==> config.mk <==
export PLATFORM = ihp-sg13g2
export DESIGN_NAME = pipelined_block_adder
export DESIGN_NICKNAME = d
export VERILOG_FILES = /design/src/rtl/pipelined_block_adder.sv
export SDC_FILE = /design/constraint.sdc
export NUM_CORES = 1
export LEC_CHECK = 0
export ABC_AREA = 1
export BUFFER_PORTS_ARGS = -buffer_cell sg13g2_buf_2
export CORE_MARGIN = 25
export CORE_UTILIZATION = 30
export DETAILED_ROUTE_END_ITERATION = 8
export PLACE_DENSITY = 0.47
export SYNTH_ARGS = -nofsm -noshare
export SYNTH_HDL_FRONTEND = slang
export SYNTH_SLANG_ARGS = --single-unit
export TNS_END_PERCENT = 30
==> constraint.sdc <==
create_clock -name clk -period 1.2 [get_ports clk]
set_input_delay 0.18 -clock clk [delete_from_list [all_inputs] [get_ports clk]]
set_output_delay 0.18 -clock clk [all_outputs]
set_load 0.005 [all_outputs]
==> src/rtl/pipelined_block_adder.sv <==
// pipelined_block_adder
//   Pipelined block-carry adder computing a + b + cin over WIDTH bits.
//   Operands are cut into BLK-bit lookahead blocks. STAGE_BLKS blocks are
//   resolved per pipeline stage, and the carry between stages is registered.
//   Unresolved operand bits and already-resolved sum bits travel with each
//   beat, so a result leaves the pipe NSTG edges after it was accepted.
//   The stream interface is valid/ready. The whole pipe advances as a unit
//   whenever the output slot is empty or is being consumed.
//   Optional feature: define ACLA_APPROX_EN to cut the carry chain at block
//   boundaries and raise err when that approximation changes the result.
module pipelined_block_adder #(
    parameter int WIDTH      = 32,
    parameter int BLK        = 4,
    parameter int STAGE_BLKS = 2
) (
    input  logic             clk,
    input  logic             rst_n,
    input  logic             in_valid,
    output logic             in_ready,
    input  logic [WIDTH-1:0] a,
    input  logic [WIDTH-1:0] b,
    input  logic             cin,
    output logic             out_valid,
    input  logic             out_ready,
    output logic [WIDTH:0]   sum,
    output logic             err
);

    localparam int NBLK = WIDTH / BLK;
    localparam int NSTG = (NBLK + STAGE_BLKS - 1) / STAGE_BLKS;

    // One pipeline slot: the operands, the partial sum, and the carry state
    // that the next stage needs. apxCarry and err are only meaningful when
    // the carry chain is approximated.
    typedef struct packed {
        logic             valid;
        logic [WIDTH-1:0] opA;
        logic [WIDTH-1:0] opB;
        logic [WIDTH-1:0] sumBits;
        logic             carry;
        logic             apxCarry;
        logic             err;
    } stage_t;

    // Adds one block with lookahead carries from carry-in c.
    // The result is packed as {group generate, group propagate, sum bits}.
    // The group generate is computed with a carry-in of 0, so it does not
    // depend on c.
    function automatic logic [BLK+1:0] blockAdd(input logic [BLK-1:0] x,
                                                input logic [BLK-1:0] y,
                                                input logic           c);
        logic [BLK-1:0] g;
        logic [BLK-1:0] p;
        logic [BLK:0]   cy;
        logic           bg;
        logic           bp;
        g     = x & y;
        p     = x ^ y;
        cy    = '0;
        cy[0] = c;
        bg    = 1'b0;
        bp    = 1'b1;
        for (int i = 0; i < BLK; i++) begin
            cy[i+1] = g[i] | (p[i] & cy[i]);
            bg      = g[i] | (p[i] & bg);
            bp      = bp & p[i];
        end
        return {bg, bp, p ^ cy[BLK-1:0]};
    endfunction

    logic advance;

    for (genvar s = 0; s < NSTG; s++) begin : g_stage
        localparam int FIRST = s * STAGE_BLKS;
        localparam int LAST  = ((s + 1) * STAGE_BLKS < NBLK) ? (s + 1) * STAGE_BLKS : NBLK;

        stage_t         srcW;
        stage_t         stageD;
        stage_t         stageQ;
        logic           trueC;
        logic [BLK+1:0] res;
`ifdef ACLA_APPROX_EN
        logic           apxC;
        logic           errAcc;
`endif

        if (s == 0) begin : g_src
            assign srcW = '{valid: in_valid, opA: a, opB: b, sumBits: '0,
                            carry: cin, apxCarry: cin, err: 1'b0};
        end else begin : g_src
            assign srcW = g_stage[s-1].stageQ;
        end

        // Resolve this stage's blocks and pass the carry state on to the next stage.
        always_comb begin
            stageD = srcW;
            trueC  = srcW.carry;
            res    = '0;
`ifdef ACLA_APPROX_EN
            apxC   = srcW.apxCarry;
            errAcc = srcW.err;
`endif
            for (int k = FIRST; k < LAST; k++) begin
`ifdef ACLA_APPROX_EN
                res    = blockAdd(srcW.opA[k*BLK +: BLK], srcW.opB[k*BLK +: BLK], apxC);
                errAcc = errAcc | (res[BLK] & trueC);
                apxC   = res[BLK+1];
`else
                res    = blockAdd(srcW.opA[k*BLK +: BLK], srcW.opB[k*BLK +: BLK], trueC);
`endif
                stageD.sumBits[k*BLK +: BLK] = res[BLK-1:0];
                trueC = res[BLK+1] | (res[BLK] & trueC);
            end
            stageD.carry = trueC;
`ifdef ACLA_APPROX_EN
            stageD.apxCarry = apxC;
            stageD.err      = errAcc;
`endif
        end

        // Stage register: it shifts only when the whole pipe advances, and reset drops any beat in flight.
        always_ff @(posedge clk or negedge rst_n) begin
            if (!rst_n) begin
                stageQ <= '0;
            end else if (advance) begin
                stageQ <= stageD;
            end
        end
    end

    // The pipe moves when the output slot is empty or is being drained.
    always_comb begin
        advance = !g_stage[NSTG-1].stageQ.valid || out_ready;
    end

    assign in_ready  = advance;
    assign out_valid = g_stage[NSTG-1].stageQ.valid;
`ifdef ACLA_APPROX_EN
    assign sum = {g_stage[NSTG-1].stageQ.apxCarry, g_stage[NSTG-1].stageQ.sumBits};
    assign err = g_stage[NSTG-1].stageQ.err;
`else
    assign sum = {g_stage[NSTG-1].stageQ.carry, g_stage[NSTG-1].stageQ.sumBits};
    assign err = 1'b0;
`endif

endmodule

### After elaboration in Yosys (flattened, before gate mapping)

Index checks and enable logic that the tools add are counted.

| word-level totals | value |
|---|---|
| bits in registers | 280 |
| input bits | 69 |
| output and inout bits | 36 |

| cells by class | value |
|---|---|
| bitwise logic cells | 160 |
| reductions and logical operators | 2 |

Operators by type and width:

| operator | count |
|---|---|
| bitwise AND 1 bit | 80 |
| XOR 4 bit | 16 |
| OR 1 bit | 56 |
| bitwise AND 4 bit | 8 |
| zero test 1 bit | 1 |
| logical OR 1 bit | 1 |

### Depth between registers and ports, before layout

| logic depth | value |
|---|---|
| depth in word-level cells | 15 |
| gate-level depth with buffers | 18 |
| mapped depth without buffers | 18 |

### Least setup slack after synthesis

No wires, ideal clock.

| timing | value |
|---|---|
| path kind | reg-to-reg |
| start | register g_stage[1].stageQ[83] in the netlist's numbering |
| end | register g_stage[2].stageQ[2] in the netlist's numbering |
| setup time | 0.117 ns |
| arrival | 1.058 ns |
| setup slack | 0.025 ns |
| stages on the path, launching flop included | 19 |
| buffers on the path | 0 |
| period minus slack after synthesis | 1.175 ns |
| cell sequence | dfrbpq_1 > nor2_2 > o21ai_1 > nand2_2 > nand2_2 > nand2_2 > nand2_2 > nand2_2 > nand2_2 > nand2_2 > nand2_2 > nand2_2 > nand2_2 > nand2_2 > nand2_2 > nand2_2 > nand2_2 > nand2_2 > nand2_2 |

| on the way | value |
|---|---|
| word-level cells in the longest chain between the ends | 10 |
| elaborated cells between the ends (all ways) | 15 |
| classes of those cells | bitwise: 15 |

Ends and longest elaborated chain:

| what | RTL line | source |
|---|---|---|
| start, declared | 79 | `stage_t stageQ;` |
| start signal, assigned | 126 | `stageQ <= stageD;` |
| bitwise AND 4 bit | 57 | `g = x & y;` |
| bitwise AND 1 bit | 65 | `bg = g[i] \| (p[i] & bg);` |
| OR 1 bit | 65 |  |
| bitwise AND 1 bit | 65 |  |
| OR 1 bit | 65 |  |
| bitwise AND 1 bit | 65 |  |
| OR 1 bit | 65 |  |
| OR 1 bit * | 112 | `trueC = res[BLK+1] \| (res[BLK] & trueC);` |
| bitwise AND 1 bit * | 112 |  |
| OR 1 bit * | 112 |  |
| end signal, assigned | 126 |  |
| end, declared | 79 |  |

Mark *: on every way between the ends. The rest lies on a longest branch, timed or not.
A chain may end at the register's enable or synchronous reset.

### Worst setup path in the final report

| timing | value |
|---|---|
| start | register g_stage[0].stageQ[2] in the netlist's numbering |
| end | register g_stage[1].stageQ[2] in the netlist's numbering |

| on the way | value |
|---|---|
| word-level cells in the longest chain between the ends | 4 |

Ends and longest elaborated chain:

| what | RTL line |
|---|---|
| start, declared | 79 |
| start signal, assigned | 126 |
| bitwise AND 1 bit | 112 |
| OR 1 bit | 112 |
| bitwise AND 1 bit | 112 |
| OR 1 bit | 112 |

Every way passes these cells.

==> PnR_summary.wiki <==
{| class="wikitable"
! Metric !! Value
|-
| Run status || finished, violations left
|-
| Violations in the final reports || max-fanout violations, negative setup slack
|-
| CTS tree || done
|-
| Most frequent standard cell in the layout excluding fill and tap cells || dfrbpq_1
|-
| Max Clk Rate || 809.9 MHz
|-
| Gr ovfl total || 0
|-
| Hold violation total from the final report || 0
|-
| Slew of the pin with the lowest slew margin || 258.5 ps
|-
| Fraction of final layout cells with drive strength greater than 1 || 23.48%
|-
| Placeable core region || 0.04726 mm²
|-
| Number of DRC violations after detailed routing || 0
|-
| Number of max-cap violations || 0
|-
| Dominant combinational cell family by area after synthesis || simple AND/OR/NAND/NOR gates
|-
| Kind of critical path || reg2reg
|-
| Worst clock skew || 8.856 ps
|-
| Yosys warnings || 1
|-
| Reported leakage power || 1903 nW
|-
| Crit path arrival time || 1500 ps
|-
| Top-area cell type share of the netlist area || 61.98%
|-
| DRC violation total after the first TritonRoute iteration || 152
|-
| Routed Metal3 length || 12.20 mm
|-
| Critical Path RT || 1460 ps
|-
| Pre-Repair DR Iteration Count || 4
|-
| Starting density of the core || 30.77%
|-
| Number of placed instances, taps included || 984
|-
| Library cell with the largest summed area after synthesis || dfrbpq_1
|-
| Antenna cell count || 0
|-
| Power density over the cells || 1267 mW/mm²
|-
| Final wirelength || 26.32 mm
|-
| Buffers on Ports || 103
|-
| Largest net degree at the start of global routing || 17
|-
| DP HPWL || 19.54 mm
|-
| Worst setup margin || -34.71 ps
|-
| Cts bufs inserted || 49
|-
| Final net count || 1162
|-
| Clock Latency Late Sink || 380 ps
|-
| Netlist area before placement || 0.01454 mm²
|-
| DR vias/cell || 5.231
|-
| Peak supply drop || 22.20 mV
|-
| Critical Path Most Common Cell || nand2_2
|-
| RePlAce Congestion || 0.4939
|-
| Final Slew Violations || 0
|-
| Area fraction in compound gates after synthesis || 7.797%
|-
| Largest fanout on the critical path || 2
|-
| Metal2 Routed Length || 13.96 mm
|-
| Proportion of synthesized chip area in sequential cells || 61.98%
|-
| Setup violation total in the final timing report || 7
|-
| Cell with the largest stage delay on the worst path || dfrbpq_1
|-
| Kind of launch point of the worst setup path || register
|-
| Setup repair after global routing missed its margin || yes
|-
| Clock-pin slew on the worst setup and hold paths || 30 ps
|-
| Rows || 57
|-
| Final critical delay including setup and external delays || 1235 ps
|-
| Die width || 270.2 µm
|-
| Num Clock Sinks || 184
|-
| Initial antenna violation count || 0
|-
| Routed length per placed instance || 23.95 µm
|-
| Simple-gate area share of the yosys netlist || 14.16%
|-
| Number of distinct library cells after synthesis || 18
|-
| Antenna Violating Nets Remaining || 0
|-
| Most used cells in the layout excluding fill and tap cells || 177 x dfrbpq_1, 128 x buf_1, 123 x buf_2, 102 x nand2_1, 73 x nor2_1
|-
| Pins over their fanout limit || 1
|-
| Top Metal Used || Metal4
|-
| Setup TNS || -124.0 ps
|-
| Global-route wire length before repair || 40.86 mm
|-
| HP Class || in2reg
|-
| Number of standard cells in the final layout excluding fillers || 1099
|-
| Vertical extent of the die || 270.2 µm
|-
| Kind of end point of the critical path || register
|-
| CTS Buffer Depth || 3
|-
| Post-synth net total || 830
|-
| Synth top area cells || dfrbpq_1 62%, mux2_1 6.7%, nand2_1 5.4%, a21oi_1 4.3%, nand2_2 3.7%
|-
| Signed area change from the synthesized netlist to the final layout || 31.11%
|-
| Global-route usage over all layers || 4.845%
|-
| Synth Instances || 761
|-
| Mean cell area of the mapped netlist || 19.11 µm²
|-
| Share of the clock period used by the worst path after layout || 102.9%
|-
| Metal4 wire length || 159 µm
|-
| Taps Inserted || 0
|-
| Register bit total from synthesis || 184
|-
| Die Area || 0.07300 mm²
|-
| Buffer cell driving the clock tree root || buf_8
|-
| H-tree level count || 5
|-
| Top-level port count || 105
|-
| Synthesized-area fraction occupied by xor and xnor cells || 5.190%
|-
| Fraction of the core area covered by cells at the end of the flow || 40.35%
|-
| Via count of the first global-routing pass || 6295
|-
| Cell chain of the critical path || inv_1 -> o21ai_1 -> nand2_1 -> nand2_2 -> nand2_2 -> nand2_2 -> nand2_2 -> nand2_2 -> nand2_2 -> nand2_2 -> nand2_2 -> nand2_2 -> nand2_2 -> nand2_2 -> nand2_2 -> nand2_2 -> nand2_2 -> nand2_1
|-
| Vias after detailed routing || 5749
|-
| Mux cell area share after synthesis || 6.737%
|-
| Max-slew headroom at the worst pin || 89.69%
|-
| Critical Path Max Stage Delay || 190 ps
|}
==> repair_timing <==
item | 4_1_cts | 5_1_grt
endpoints found under the setup margin | 10 | 22
setup buffers | 4 | 6
gates resized for setup | 13 | 5
hold buffers | 48 | 0
gates cloned | 0 | 0
hold endpoints to repair | 48 | 0
pin swaps | 3 | 4
==> worst max-delay path: cells and delay by family (launching register included) <==
| kind | cells | cell delay [ps] |
|---|---|---|
| compound gates | 1 | 150 |
| buf+inv | 1 | 40 |
| flops | 1 | 190 |
| simple gates | 16 | 760 |
==> logic make-up after synthesis <==
| logic type | count (synthesis) |
|---|---|
| AO/OA/AOI/OAI | 125 |
| XOR/XNOR | 52 |
| buffers and inverters | 94 |
| flip-flops | 184 |
| multiplexers | 54 |
| other | 1 |
| AND/OR/NAND/NOR | 251 |
==> flip-flops by register name (all words and copies together), names as in the netlist <==
name,count
sum,33
g_stage.stageQ,150
out_valid,1
==> final timing paths <==
kind | from | end | slack (ps) | cells after the start
max | g_stage[0].stageQ[2] | g_stage[1].stageQ[2] | -30 | 18
min | a[30] | g_stage[0].stageQ[97] | 20 | 3
max reg2reg | g_stage[0].stageQ[2] | g_stage[1].stageQ[2] | -30 | 18
min reg2reg | sum[10] | sum[10] | 290 | 2
max in group asynchronous | rst_n | sum[29] | 540 | 4
min in group asynchronous | rst_n | sum[15] | 250 | 2
==> layer usage <==
metal / vias to the layer above / GRT usage (%)
Metal1: 3268 / -
Metal2: 2465 / 11.30
Metal3: 16 / 8.350
Metal4: 0 / 0
Metal5: - / 0
==> final cells by class <==
cell class	instances	area (µm²)
Timing Repair Buffer	317	3217
Sequential cell	184	9027
Tie cell	1	7.258
Clock buffer	49	1504
Multi-Input combinational cell	482	4953
Fill cell	2887	28190
Inverter	58	317.5
Clock inverter	8	43.55
==> cells in the mapped netlist <==
cell type / instances
a21oi_1: 69
buf_1: 34
buf_2: 1
buf_8: 1
dfrbpq_1: 184
inv_1: 58
mux2_1: 54
nand2_1: 108
nand2_2: 49
nand3_1: 8
nand3b_1: 4
nor2_1: 73
nor2_2: 4
nor2b_1: 5
o21ai_1: 56
tielo: 1
xnor2_1: 24
xor2_1: 28
==> power by group <==
group          internal, W  total [W]  switching, W
registers           0.0117     0.0126      0.000841
logic              0.00295    0.00570       0.00275
clock network      0.00398    0.00591       0.00194
==> stage by stage <==
stage / setup slack (ps) / total power [W] / hold slack (ps) / instance area [µm²]
6_report: -34.71 / 0.02417 / 23.07 / 19070
5_1_grt: -180.5 / 0.02554 / 14.67 / 19070
4_1_cts: -81.91 / 0.02442 / 0.9925 / 19010
3_5_place_dp: -118.0 / 0.01822 / 281.4 / 16610
3_3_place_gp: -81.17 / 0.01817 / 278.5 / 16590
2_1_floorplan: 24.67 / 0.01593 / 266.0 / 14540
(Power assumes the default switching activity.)
